## config.mk

```make
export PLATFORM = asap7
export DESIGN_NAME = reg_scoreboard_flat
export DESIGN_NICKNAME = d
export VERILOG_FILES = /design/src/rtl/reg_scoreboard_if.sv /design/src/rtl/reg_scoreboard.sv /design/src/flat_wrapper.sv
export SDC_FILE = /design/constraint.sdc
export NUM_CORES = 1
export LEC_CHECK = 0
export ABC_AREA = 1
export BUFFER_PORTS_ARGS = -buffer_cell BUFx2_ASAP7_75t_R
export CORE_ASPECT_RATIO = 0.5
export CORE_UTILIZATION = 50
export CORNER = WC
export CTS_CLUSTER_DIAMETER = 15
export DETAILED_ROUTE_END_ITERATION = 7
export PLACE_DENSITY = 0.74
export SLEW_MARGIN = 20
export SYNTH_ARGS = -nofsm -noshare
export SYNTH_HDL_FRONTEND = slang
export SYNTH_SLANG_ARGS = --single-unit
```

## constraint.sdc

```tcl
# times in ps, capacitances in fF
create_clock -name clk -period 650 [get_ports clk]
set_input_delay 65 -clock clk [delete_from_list [all_inputs] [get_ports clk]]
set_output_delay 65 -clock clk [all_outputs]
set_load 0.5 [all_outputs]
```

## src/rtl/reg_scoreboard_if.sv

```systemverilog
// Issue/writeback/flush bundle between an instruction issuer and the register scoreboard.
// The issuer drives requests on the master side; the scoreboard answers on the slave side.
interface reg_scoreboard_if #(
   parameter int REG_INDEX_BIT_WIDTH = 4,
   parameter int MAX_PENDING         = 4
);
   localparam int NUM_REGS = 2 ** REG_INDEX_BIT_WIDTH;
   localparam int CNT_W    = $clog2(MAX_PENDING + 1);

   logic                           issue_valid;
   logic                           issue_wrt_en;
   logic [REG_INDEX_BIT_WIDTH-1:0] issue_rd;
   logic [REG_INDEX_BIT_WIDTH-1:0] issue_rs1;
   logic [REG_INDEX_BIT_WIDTH-1:0] issue_rs2;
   logic                           wb_valid;
   logic [REG_INDEX_BIT_WIDTH-1:0] wb_rd;
   logic                           flush;
   logic                           stall;
   logic                           issue_accept;
   logic [NUM_REGS-1:0]            busy_vec;
   logic [CNT_W-1:0]               pending_cnt;
   logic                           err_spurious_wb;

   modport master (
      output issue_valid, issue_wrt_en, issue_rd, issue_rs1, issue_rs2,
      output wb_valid, wb_rd, flush,
      input  stall, issue_accept, busy_vec, pending_cnt, err_spurious_wb
   );

   modport slave (
      input  issue_valid, issue_wrt_en, issue_rd, issue_rs1, issue_rs2,
      input  wb_valid, wb_rd, flush,
      output stall, issue_accept, busy_vec, pending_cnt, err_spurious_wb
   );
endinterface

```

## src/rtl/reg_scoreboard.sv

```systemverilog
// Register scoreboard: tracks destination registers with writes in flight and stalls
// issue on RAW/WAW hazards or when the number of outstanding writes reaches MAX_PENDING.
module reg_scoreboard #(
   parameter int REG_INDEX_BIT_WIDTH = 4,
   parameter int MAX_PENDING         = 4
) (
   input logic             clk,
   input logic             reset,
   reg_scoreboard_if.slave sb
);
   localparam int NUM_REGS = 2 ** REG_INDEX_BIT_WIDTH;
   localparam int CNT_W    = $clog2(MAX_PENDING + 1);
   localparam logic [CNT_W-1:0] MAX_CNT = CNT_W'(MAX_PENDING);

   logic [NUM_REGS-1:0] busy_q, busy_d;
   logic [CNT_W-1:0]    cnt_q, cnt_d;
   logic                err_q, err_d;
   logic                stall, accept, set_en, clr_en;

   always_comb begin
      // Hazards are judged on registered state only; a same-cycle writeback does not bypass.
      stall  = sb.issue_valid &
               (busy_q[sb.issue_rs1] | busy_q[sb.issue_rs2] |
                (sb.issue_wrt_en & (busy_q[sb.issue_rd] | (cnt_q == MAX_CNT))));
      accept = sb.issue_valid & ~stall & ~sb.flush;
      set_en = accept & sb.issue_wrt_en;
      clr_en = sb.wb_valid & busy_q[sb.wb_rd];

      busy_d = busy_q;
      cnt_d  = cnt_q;
      err_d  = 1'b0;

      if (sb.flush) begin
         busy_d = '0;
         cnt_d  = '0;
      end else begin
         if (clr_en) busy_d[sb.wb_rd] = 1'b0;
         if (set_en) busy_d[sb.issue_rd] = 1'b1;
         // Set and clear together (same or different register) leave the count unchanged.
         if (set_en && !clr_en && cnt_q != MAX_CNT)
            cnt_d = cnt_q + CNT_W'(1);
         else if (clr_en && !set_en && cnt_q != '0)
            cnt_d = cnt_q - CNT_W'(1);
         err_d = sb.wb_valid & ~busy_q[sb.wb_rd];
      end
   end

   always_ff @(posedge clk) begin
      if (reset) begin
         busy_q <= '0;
         cnt_q  <= '0;
         err_q  <= 1'b0;
      end else begin
         busy_q <= busy_d;
         cnt_q  <= cnt_d;
         err_q  <= err_d;
      end
   end

   assign sb.stall           = stall;
   assign sb.issue_accept    = accept;
   assign sb.busy_vec        = busy_q;
   assign sb.pending_cnt     = cnt_q;
   assign sb.err_spurious_wb = err_q;
endmodule

```

## src/flat_wrapper.sv

```systemverilog
// flat-port wrapper written by rule: the top's interface ports become plain ports
module reg_scoreboard_flat 
#(
   parameter int REG_INDEX_BIT_WIDTH = 4,
   parameter int MAX_PENDING         = 4
)
  (clk, reset, sb_issue_valid, sb_issue_wrt_en, sb_issue_rd, sb_issue_rs1, sb_issue_rs2, sb_wb_valid, sb_wb_rd, sb_flush, sb_stall, sb_issue_accept, sb_busy_vec, sb_pending_cnt, sb_err_spurious_wb);
  reg_scoreboard_if #(.REG_INDEX_BIT_WIDTH(REG_INDEX_BIT_WIDTH), .MAX_PENDING(MAX_PENDING)) sb_i ();
  input logic clk;
  input logic reset;
  input wire logic [$bits(sb_i.issue_valid)-1:0] sb_issue_valid;
  input wire logic [$bits(sb_i.issue_wrt_en)-1:0] sb_issue_wrt_en;
  input wire logic [$bits(sb_i.issue_rd)-1:0] sb_issue_rd;
  input wire logic [$bits(sb_i.issue_rs1)-1:0] sb_issue_rs1;
  input wire logic [$bits(sb_i.issue_rs2)-1:0] sb_issue_rs2;
  input wire logic [$bits(sb_i.wb_valid)-1:0] sb_wb_valid;
  input wire logic [$bits(sb_i.wb_rd)-1:0] sb_wb_rd;
  input wire logic [$bits(sb_i.flush)-1:0] sb_flush;
  output wire logic [$bits(sb_i.stall)-1:0] sb_stall;
  output wire logic [$bits(sb_i.issue_accept)-1:0] sb_issue_accept;
  output wire logic [$bits(sb_i.busy_vec)-1:0] sb_busy_vec;
  output wire logic [$bits(sb_i.pending_cnt)-1:0] sb_pending_cnt;
  output wire logic [$bits(sb_i.err_spurious_wb)-1:0] sb_err_spurious_wb;
  assign sb_i.issue_valid = sb_issue_valid;
  assign sb_i.issue_wrt_en = sb_issue_wrt_en;
  assign sb_i.issue_rd = sb_issue_rd;
  assign sb_i.issue_rs1 = sb_issue_rs1;
  assign sb_i.issue_rs2 = sb_issue_rs2;
  assign sb_i.wb_valid = sb_wb_valid;
  assign sb_i.wb_rd = sb_wb_rd;
  assign sb_i.flush = sb_flush;
  assign sb_stall = sb_i.stall;
  assign sb_issue_accept = sb_i.issue_accept;
  assign sb_busy_vec = sb_i.busy_vec;
  assign sb_pending_cnt = sb_i.pending_cnt;
  assign sb_err_spurious_wb = sb_i.err_spurious_wb;
  reg_scoreboard #(.REG_INDEX_BIT_WIDTH(REG_INDEX_BIT_WIDTH), .MAX_PENDING(MAX_PENDING)) u_core (.clk(clk), .reset(reset), .sb(sb_i));
endmodule
```

Word level (Yosys, flattened, before mapping)
Index checks and enable logic that the tools add are counted.
{"block": "classes", "reduce_logical": 11, "magnitude_cmp": 6, "bitwise": 16, "addsub": 2, "muxes": 17, "eq_ne": 2}
{"operator": "two-way mux 16 bit", "count": 3}
{"operator": "less-than comparator 4 x 5 -> 1 bit, second input constant", "count": 4}
{"operator": "bitwise AND 16 bit", "count": 1}
{"operator": "binary-select mux 1 bit (select 4 bit)", "count": 4}
{"operator": "inverter 16 bit", "count": 1}
{"operator": "OR 16 bit", "count": 1}
{"operator": "demux 1 bit (select 4 bit)", "count": 2}
{"operator": ">= comparator 4 x 1 -> 1 bit, second input constant", "count": 2}
{"operator": "bitwise AND 1 bit", "count": 7}
{"operator": "logical AND 1 bit", "count": 6}
{"operator": "two-way mux 1 bit", "count": 6}
{"operator": "two-way mux 3 bit", "count": 2}
{"operator": "adder 3 x 1 -> 3 bit, second input constant", "count": 1}
{"operator": "== test 3 bit, second input constant", "count": 1}
{"operator": "!= test 3 bit, second input constant", "count": 1}
{"operator": "inverter 1 bit", "count": 3}
{"operator": "OR 1 bit", "count": 3}
{"operator": "nonzero test 3 bit", "count": 1}
{"operator": "subtractor 3 x 1 -> 3 bit, second input constant", "count": 1}
{"operator": "logical NOT 1 bit", "count": 2}
{"operator": "nonzero test 2 bit", "count": 1}
{"operator": "OR reduction 2 bit", "count": 1}
{"block": "word_totals", "input_bits": 22, "register_bits": 20, "word_cells": 57}

Longest topological paths before layout
Gate-level depths: netlist of the first run.
{"block": "depth", "ltp_word": 15, "mapped_depth": 16, "mapped_depth_nobuf": 16}

Worst setup path after synthesis of the first run
No wires, ideal clock.
{"block": "synth_path", "path_type": "input port to flip-flop", "from": "in sb_wb_rd[3]", "to": "reg u_core.cnt_q[2] (netlist: u_core.sb.pending_cnt[2])", "arrival_ps": 527.9, "setup_ps": 29.6, "setup_slack_ps": 92.5, "path_buffers": 1, "stages": 15, "required_ps": 620.4, "path_cell_list": "BUFx2 NOR2x1 OA21x2 NAND2x1 OAI21x1 NOR2x1 AND2x4 INVx2 NAND3x1 INVx2 FAx1 AND2x2 OAI21x1 AND2x2 NOR2x1"}
{"block": "synth_via", "elab_chain_len": 7}
{"element": "start, declared", "line_no": "flat_wrapper.sv:17", "rtl": "input wire logic [$bits(sb_i.wb_rd)-1:0] sb_wb_rd;"}
{"element": "binary-select mux 1 bit (select 4 bit) *", "line_no": "reg_scoreboard.sv:27", "rtl": "clr_en = sb.wb_valid & busy_q[sb.wb_rd];"}
{"element": "two-way mux 1 bit (implied by the code) *", "line_no": "reg_scoreboard.sv:27"}
{"element": "bitwise AND 1 bit *", "line_no": "reg_scoreboard.sv:27"}
{"element": "logical NOT 1 bit", "line_no": "reg_scoreboard.sv:40", "rtl": "if (set_en && !clr_en && cnt_q != MAX_CNT)"}
{"element": "logical AND 1 bit (2 in a row)", "line_no": "reg_scoreboard.sv:40"}
{"element": "two-way mux 3 bit or nonzero test 2 bit (tied branches)"}
{"element": "end signal, assigned", "line_no": "reg_scoreboard.sv:55", "rtl": "cnt_q <= cnt_d;"}
{"element": "end, declared", "line_no": "reg_scoreboard.sv:16", "rtl": "logic [CNT_W-1:0] cnt_q, cnt_d;"}
Every way passes the cells marked *; elsewhere a longest branch is shown, timed or not. The select of a mux whose other input is x is not followed.
A chain may end at the register's enable or synchronous reset.

Final worst setup path of the first run
{"block": "layout_path", "from": "reg u_core.busy_q[3] (netlist: u_core.sb.busy_vec[3])", "to": "reg u_core.cnt_q[2] (netlist: u_core.sb.pending_cnt[2])"}
{"block": "layout_via", "elab_chain_len": 14}
{"element": "start, declared", "line_no": "reg_scoreboard.sv:15", "rtl": "logic [NUM_REGS-1:0] busy_q, busy_d;"}
{"element": "start signal, assigned", "line_no": "reg_scoreboard.sv:54", "rtl": "busy_q <= busy_d;"}
{"element": "binary-select mux 1 bit (select 4 bit)", "line_no": "reg_scoreboard.sv:24", "rtl": "(sb.issue_wrt_en & (busy_q[sb.issue_rd] | (cnt_q == MAX_CNT))));"}
{"element": "two-way mux 1 bit (implied by the code)", "line_no": "reg_scoreboard.sv:24"}
{"element": "OR 1 bit", "line_no": "reg_scoreboard.sv:24"}
{"element": "bitwise AND 1 bit", "line_no": "reg_scoreboard.sv:24"}
{"element": "OR 1 bit", "line_no": "reg_scoreboard.sv:23", "rtl": "(busy_q[sb.issue_rs1] | busy_q[sb.issue_rs2] |"}
{"element": "bitwise AND 1 bit", "line_no": "reg_scoreboard.sv:22", "rtl": "stall = sb.issue_valid &"}
{"element": "inverter 1 bit", "line_no": "reg_scoreboard.sv:25", "rtl": "accept = sb.issue_valid & ~stall & ~sb.flush;"}
{"element": "bitwise AND 1 bit (2 in a row)", "line_no": "reg_scoreboard.sv:25"}
{"element": "bitwise AND 1 bit", "line_no": "reg_scoreboard.sv:26", "rtl": "set_en = accept & sb.issue_wrt_en;"}
{"element": "logical NOT 1 bit", "line_no": "reg_scoreboard.sv:42", "rtl": "else if (clr_en && !set_en && cnt_q != '0)"}
{"element": "logical AND 1 bit (2 in a row)", "line_no": "reg_scoreboard.sv:42"}
{"element": "nonzero test 2 bit (no source line)"}
Several ways; a longest one is shown, not always the timed one. The select of a mux whose other input is x is not followed.

==> metrics.yaml, run 1 <==
run_status:
  status: "completed"
floorplan:
  ios: 44
  dieArea_um2: 104
  fp.coreArea_um2: 61.5
  rows: 20
  die_w_um: 13.5
  start_util: 0.535
  die_y_um: 7.74
critical_path:
  crit_fanout: 17
  cp.arrival_ps: 654
  worstPathRequired_ps: 708
  end_kind: "flop"
  startpoint_type: "flop"
  crit_type: "reg -> reg"
clock_network:
  ctsHtreeMaxLevel: 1
  cts.repair.resized: 0
  cts_num_sinks: 20
  numCtsBuffers: 3
  clk_latency_ps: 74
  cts_setup_buffers: 0
  clockBufferDepth: 2
  cts_tree: "done"
  ctsHoldBuffers: 0
  root_buffer: "BUFx4"
  clk_transition_reported_paths_ps: 33
synth:
  synth_most_common_cell: "AOI21x1"
  syn-cell-area_um2: 32.9
  synth.net_count: 329
  syn_area_per_cell_um2: 0.107
  ys_ff_latch: 20
  synthArstFlopShare: 0
  seq_area_frac_synth: 0.177
  yosysWarningCount: 1
  synth_top_area_frac: 0.177
  syn_inst: 306
  yosys-top-cells-area: "DFFHQNx1, AOI21x1, NOR2x1, NAND2x1, OAI21x1"
  ys_types: 30
  synth_largest_area_cell: "DFFHQNx1"
  yosys_most_used_dff: "DFFHQNx1"
  synth_common_cells: "AOI21x1, NOR2x1, INVx1"
detailed_routing:
  first_pass_iters: 4
  vias: 2718
  routed_via_density: 7.08
  wire_per_inst_um: 1.93
  drt-total-wl_um: 741
  ant_nets: 0
  dr.first_iter.drc_count: 20
  drc: 0
place:
  io_buffers: 43
  finalWeightedCongestion: 0.595
  placed_cell_area_um2: 35.9
  dp_hpwl_um: 610
pwr:
  p_per_area_nw_per_um2: 1850
  ir_drop_mv: 0.729
  sw_frac_of_total: 0.335
  seqPwrFrac: 0.432
  pwr-share-clk: 0.259
  p_sw_uw: 22.5
  combPwrFrac: 0.308
  intPower_uw: 44.4
  power.leakage_uw: 0.444
layout:
  diodes: 0
  syn_to_final_growth_pct: 10.6
  design_area_um2: 36.4
  multi_input_area_um2: 23.0
  drive_above_1_share: 0.253
  nets: 368
  regArea_um2: 5.83
  fillers: 350
sta:
  fmax_mhz: 1680
  maxSlewViolCount: 0
  finalSetupViolCount: 0
  finalCriticalPeriod_ps: 596
  finalSetupTns_ps: 0
  worst_pin_slew_ps: 153
  finalHoldViolCount: 0
  fin_crit_sh: 0.916
  slew_headroom: 0.521
  rsz0062_at_grt: "no"
  skew_ps: 3.63
global_route:
  overflow: 0
  grt_usage: 0.0904
  grt_max_degree: 18
  grt_pass1_wl_mm: 1.20
  grt_pass1_vias: 2522
job:
  maxCapViolCount: 0
worst_hold_path:
  hp-class: "in -> reg"
## cells by family after synthesis
| logic type | after synthesis | synth area share |
|---|---|---|
| simple gates | 126 | 0.365 |
| compound gates | 97 | 0.328 |
| buf+inv | 62 | 0.124 |
| fa+ha+maj | 1 | 0.00621 |
| flops | 20 | 0.177 |
## critical path, stage by stage, from the launching register on
cell and delay (ps):
DFFHQNx1 115, INVx1 38, NAND2x1 18, AND3x1 29, NAND2x1 20, OAI21x1 25, NOR2x1 31, AND2x4 53
INVx2 20, NAND3x1 35, INVx2 27, FAx1 49, AND2x2 45, OAI21x1 18, AND2x2 36, NOR2x1 16
## power groups by stage
stage / clock [µW] / combinational [µW] / sequential (µW)
after floorplan: 0 / 17.6 / 30.2
after global placement: 0 / 20.4 / 30.2
after detailed placement: 0 / 20.7 / 30.2
after CTS: 17.6 / 20.8 / 29.1
after global routing: 18.5 / 21.8 / 29.1
final: 17.5 / 20.8 / 29.1
## area by class of cell
cell class,instances,share of cell area
Timing Repair Buffer,47,0.0942
Inverter,49,0.0694
Multi-Input combinational cell,224,0.632
Tap cell,40,0.0321
Clock buffer,4,0.0116
Sequential cell,20,0.160
## layout by cell type, fill, tap and decap left out, drive strengths merged
master | Yosys | final
AND2 | 14 | 14
AND3 | 8 | 8
AO21 | 23 | 23
AOI21 | 44 | 44
AOI22 | 5 | 5
BUF | 13 | 51
DFFHQN | 20 | 20
FA | 1 | 1
INV | 49 | 49
NAND2 | 39 | 39
NAND3 | 5 | 5
NOR2 | 42 | 42
NOR3 | 2 | 2
OA21 | 3 | 3
OA211 | 1 | 1
OAI21 | 20 | 20
OAI22 | 1 | 1
OR3 | 16 | 16
## through the flow
stage | power (µW) | utilization | hold WS (ps) | worst slack, ps | cells
2_1_floorplan | 47.8 | - | 85.8 | 92.5 | 306
3_3_place_gp | 50.7 | 0.584 | 105 | 46.7 | 380
3_5_place_dp | 51.0 | 0.584 | 108 | 29.4 | 380
4_1_cts | 67.5 | 0.591 | 31.6 | 61.0 | 384
5_1_grt | 69.4 | 0.591 | 34.6 | 28.9 | 384
6_report | 67.3 | 0.591 | 33.6 | 54.3 | 384
## layer usage
metal | track usage | routed length [µm] | vias up | part of all wire
M3 | 0.172 | 330 | 216 | 0.45
M1 | - | - | 1063 | -
M7 | 0 | 0 | - | 0
M4 | 0.0324 | 92 | 32 | 0.12
M6 | 0 | 0 | 0 | 0
M5 | 0.0160 | 21 | 0 | 0.028
M2 | 0.219 | 295 | 1407 | 0.40
## worst paths after layout
path | start | end | slack (ps) | cells after the start
worst max-delay path | u_core.sb.busy_vec[3] | u_core.sb.pending_cnt[2] | 54 | 15
worst min register to register | u_core.sb.pending_cnt[2] | u_core.sb.pending_cnt[2] | 108 | 2
worst max register to register | u_core.sb.busy_vec[3] | u_core.sb.pending_cnt[2] | 54 | 15
worst min-delay path | reset | u_core.sb.pending_cnt[2] | 34 | 4
## sequential cells by signal, indices dropped and copies added (netlist names)
signal and cells:
u_core.sb.pending_cnt 3, u_core.sb.busy_vec 16, u_core.sb.err_spurious_wb 1
No activity file was read; power rests on OpenSTA's default activity.
==> run 2, diff against run 1 <==
--- a/config.mk
+++ b/config.mk
@@ -14,2 +14,3 @@
 export DETAILED_ROUTE_END_ITERATION = 7
+export MAX_ROUTING_LAYER = M5
 export PLACE_DENSITY = 0.74
--- a/constraint.sdc
+++ b/constraint.sdc
@@ -4,2 +4,2 @@
 set_output_delay 65 -clock clk [all_outputs]
-set_load 0.5 [all_outputs]
+set_load 1 [all_outputs]
==> run 2 against run 1 <==
Clock skew increased by 2.2 ps. Sequential share of layout area barely moved. Worst setup slack worse by 3.4 ps. Core utilization down 0.071 points. Clock power shrank 7%. Combinational power hardly changed. Final cell count is the same. Critical path depth is the same. Critical path type unchanged. Critical endpoint unchanged. Highest routed layer unchanged.
==> metrics.yaml, run 2 (synthesis results as in run 1) <==
critical_path:
  reg2reg_from: "u_core.sb.busy_vec[3]"
  startpoint_type: "flop"
  rr_worst_depth: 15
  reg2reg_slack_ps: 51
  r2r-end: "u_core.sb.pending_cnt[2]"
  crit_type: "reg -> reg"
  worstPathRequired_ps: 704
  cp.arrival_ps: 653
  crit_fanout: 17
  end_kind: "flop"
pwr:
  ir_drop_mv: 1.05
  power.leakage_uw: 0.443
  power_uw: 66.2
  p_per_area_nw_per_um2: 1820
clock_network:
  cts.repair.resized: 0
  cts_tree: "done"
  clockBufferDepth: 2
  cts_setup_buffers: 0
  numCtsBuffers: 3
  clk_transition_reported_paths_ps: 37
  ctsHoldBuffers: 0
  root_buffer: "BUFx4"
  clk_latency_ps: 76
  ctsHtreeMaxLevel: 1
  cts_num_sinks: 20
global_route:
  grt_pass1_vias: 2551
  grt_pass1_wl_mm: 1.20
  grt_max_degree: 18
  grt_usage: 0.118
  overflow: 0
sta:
  fin_crit_sh: 0.922
  skew_ps: 5.86
  fmax_mhz: 1670
  maxSlewViolCount: 0
  rsz0062_at_grt: "no"
  finalHoldViolCount: 0
  finalSetupViolCount: 0
  worst_hold_slack_ps: 34.3
  finalCriticalPeriod_ps: 599
  slew_headroom: 0.524
  finalSetupTns_ps: 0
  worst_pin_slew_ps: 152
layout:
  syn_to_final_growth_pct: 10.4
  diodes: 0
  drive_above_1_share: 0.253
  fillers: 368
  nets: 368
  final_common_cell: "BUFx2"
  largest_register_ffs: 16
  fin_cells: 384
  mostFrequentLayoutCells: "BUFx2, AOI21x1, NOR2x1, INVx1, NAND2x1"
place:
  post-place-cells: 380
  dp_hpwl_um: 608
  io_buffers: 43
  finalWeightedCongestion: 0.659
detailed_routing:
  first_pass_iters: 2
  dr.first_iter.drc_count: 17
  dr_wl_m3_um: 337
  wire_per_inst_um: 1.93
  m2_length_um: 311
  vias: 2726
  drc: 0
  routed_via_density: 7.10
  drt-total-wl_um: 742
  ant_nets: 0
  wl_m4_um: 69
run_status:
  status: "completed"
floorplan:
  fp.coreArea_um2: 61.5
  start_util: 0.535
  dieArea_um2: 104
  die_y_um: 7.74
  ios: 44
  rows: 20
  die_w_um: 13.5
job:
  maxCapViolCount: 0
worst_hold_path:
  min_to: "u_core.sb.pending_cnt[2]"
  hp-class: "in -> reg"
  hold_start: "reset"
  hold_depth: 4
[run 2: cell count changes in the layout (fill, tap and decap cells not counted), sizes merged]
cell | previous run | this run
INV | 49 | 50
BUF | 51 | 50
[run 2: worst max path at each step]
stage / start / to / slack [ps]
2_1_floorplan: u_core.sb.busy_vec[0] / u_core.sb.pending_cnt[2] / 87
3_3_place_gp: sb_wb_rd[0] / u_core.sb.pending_cnt[2] / 46
3_5_place_dp: sb_wb_rd[0] / u_core.sb.pending_cnt[2] / 30
4_1_cts: u_core.sb.busy_vec[3] / u_core.sb.pending_cnt[2] / 55
5_1_grt: u_core.sb.busy_vec[3] / u_core.sb.pending_cnt[2] / 30
6_report: u_core.sb.busy_vec[3] / u_core.sb.pending_cnt[2] / 51
[run 2: area by class of cell]
type,count,area (µm²),area share
repair buffers,47,3.43,0.0943
clock buffers,3,0.306,0.00843
multi-input cells,224,23.0,0.633
inverters,49,2.52,0.0694
flip-flops and latches,20,5.83,0.161
clock inverters,1,0.0729,0.00201
well taps,40,1.17,0.0321
[run 2: critical path, cell delays in order (launching register included)]
cell and delay, ps:
DFFHQNx1 113, INVx1 37, NAND2x1 18, AND3x1 31, NAND2x1 22, OAI21x1 24, NOR2x1 30, AND2x4 54
INVx2 21, NAND3x1 35, INVx2 26, FAx1 48, AND2x2 45, OAI21x1 18, AND2x2 36, NOR2x1 17
[run 2: per-layer routing]
| metal | track usage | share of wire |
|---|---|---|
| M2 | 0.223 | 0.42 |
| M5 | 0.0147 | 0.031 |
| M6 | - | 0 |
| M3 | 0.178 | 0.45 |
| M7 | - | 0 |
| M4 | 0.0227 | 0.093 |
[run 2: through the flow]
step                      cell area, µm²   util  worst slack, ps
after floorplan                     32.9      -             87.4
after global placement              35.9  0.584             46.5
after detailed placement            35.9  0.584             30.4
after CTS                           36.3  0.590             55.1
after global routing                36.3  0.590             30.3
final                               36.3  0.590             50.9
[run 2: where the power goes]
part	switching, µW	leakage, µW	internal, µW	total (µW)
registers	0.216	0.0502	28.8	29.1
clock network	9.17	0.00601	7.04	16.2
logic	13.7	0.387	6.83	20.9
total	23.1	0.443	42.7	66.2
==> run 3, diff against run 2 <==
Settings changed: CORE_ASPECT_RATIO 0.5 to 0.7.
==> run 3 against run 2 <==
Non-clock buffer count fell by 2. Worst setup slack improved by 1.1 ps. Critical path type unchanged. Sequential share of layout area barely moved. Clock-buffer cell count did not move.
==> metrics.yaml, run 3 (synthesis results as in run 1) <==
run_status:
  status: "completed"
critical_path:
  rr_worst_depth: 14
  startpoint_type: "flop"
  cp.arrival_ps: 653
  crit_fanout: 4
  crit_type: "reg -> reg"
  end_kind: "flop"
  worstPathRequired_ps: 705
sta:
  fin_crit_sh: 0.920
  finalCriticalPeriod_ps: 598
  timing.final.ws_setup_ps: 52.0
  slew_headroom: 0.427
  finalHoldViolCount: 0
  finalSetupViolCount: 0
  finalSetupTns_ps: 0
  rsz0062_at_grt: "no"
  skew_ps: 6.14
  worst_pin_slew_ps: 183
  fmax_mhz: 1670
  maxSlewViolCount: 0
clock_network:
  cts_tree: "done"
  root_buffer: "BUFx2"
  clockBufferDepth: 2
  numCtsBuffers: 3
  clk_latency_ps: 70
  cts.repair.resized: 0
  clk_transition_reported_paths_ps: 54
  cts_setup_buffers: 0
  cts_num_sinks: 20
  ctsHoldBuffers: 0
  ctsHtreeMaxLevel: 1
place:
  finalWeightedCongestion: 0.617
  dp_hpwl_um: 634
  placed_cell_area_um2: 36.0
  dpl_worst_slack_ps: 19.1
  io_buffers: 43
layout:
  final_common_cell: "BUFx2"
  drive_above_1_share: 0.246
  nets: 366
  diodes: 0
  fin_util: 0.579
  mostFrequentLayoutCells: "BUFx2, AOI21x1, NOR2x1, INVx1, NAND2x1"
  fillers: 393
  design_area_um2: 36.2
  syn_to_final_growth_pct: 10.2
  largest_register_ffs: 16
pwr:
  power.leakage_uw: 0.437
  power_uw: 62.7
  p_per_area_nw_per_um2: 1730
  ir_drop_mv: 0.598
floorplan:
  rows: 24
  fp.coreArea_um2: 62.6
  dieArea_um2: 103
  die_y_um: 8.79
  start_util: 0.525
  ios: 44
  die_w_um: 11.7
detailed_routing:
  ant_nets: 0
  dr.first_iter.drc_count: 66
  first_pass_iters: 3
  m2_length_um: 330
  routed_via_density: 6.87
  wl_m4_um: 73
  wire_per_inst_um: 1.99
  dr_wl_m3_um: 355
  drc: 0
  vias: 2673
  drt-total-wl_um: 775
global_route:
  grt_max_degree: 19
  grt_usage: 0.125
  grt_pass1_vias: 2504
  grt_pass1_wl_mm: 1.26
  overflow: 0
worst_hold_path:
  hp-class: "in -> reg"
  hold_depth: 4
job:
  maxCapViolCount: 0
==> run 3: cell types whose count changed in the layout (fill, tap and decap cells not counted) <==
cell	change
BUFx4	-3
INVx3	-1
BUFx2	+1
==> run 3: report_power, final <==
part	total (µW)	internal, µW	switching [µW]	leakage (µW)
Clock	12.5	3.75	8.77	0.00283
Combinational	21.2	6.87	14.0	0.384
Sequential	29.0	28.7	0.217	0.0502
==> run 3: area by class of cell <==
class / instances / area, µm² / area share
multi-input combinational: 224 / 23.0 / 0.634
sequential: 20 / 5.83 / 0.161
timing repair buffer: 45 / 3.28 / 0.0905
inverter: 49 / 2.52 / 0.0696
tap: 48 / 1.40 / 0.0386
clock buffer: 3 / 0.219 / 0.00603
==> run 3: critical path, stage by stage (launching register included) <==
cell	delay, ps
DFFHQNx1	107
INVx2	39
NAND2x1	19
AO21x1	35
NAND2x1	27
AOI22x1	25
NAND2x1	42
NOR3x2	40
NAND3x1	49
INVx2	32
FAx1	52
AND2x2	45
OAI21x1	18
AND2x2	36
NOR2x1	16
==> run 3: path summary, 6_finish.rpt <==
kind | startpoint | endpoint | slack (ps)
hold / removal | reset | u_core.sb.pending_cnt[2] | 28
setup reg to reg | u_core.sb.busy_vec[13] | u_core.sb.pending_cnt[2] | 52
hold reg to reg | u_core.sb.pending_cnt[2] | u_core.sb.pending_cnt[2] | 108
setup / recovery | u_core.sb.busy_vec[13] | u_core.sb.pending_cnt[2] | 52
==> run 3: per-stage QoR <==
step,hold slack [ps],cells
after floorplan,85.8,306
after global placement,107,386
after detailed placement,107,386
after CTS,27.5,389
after global routing,29.8,389
final,28.4,389
==> run 3: routing by layer <==
metal  vias up  share of wire  track usage
M4          28          0.094       0.0248
M2        1419           0.43        0.241
M5           0          0.022       0.0148
M1        1058              -            -
M3         168           0.46        0.183
M6           0              0            -
M7           -              0            -
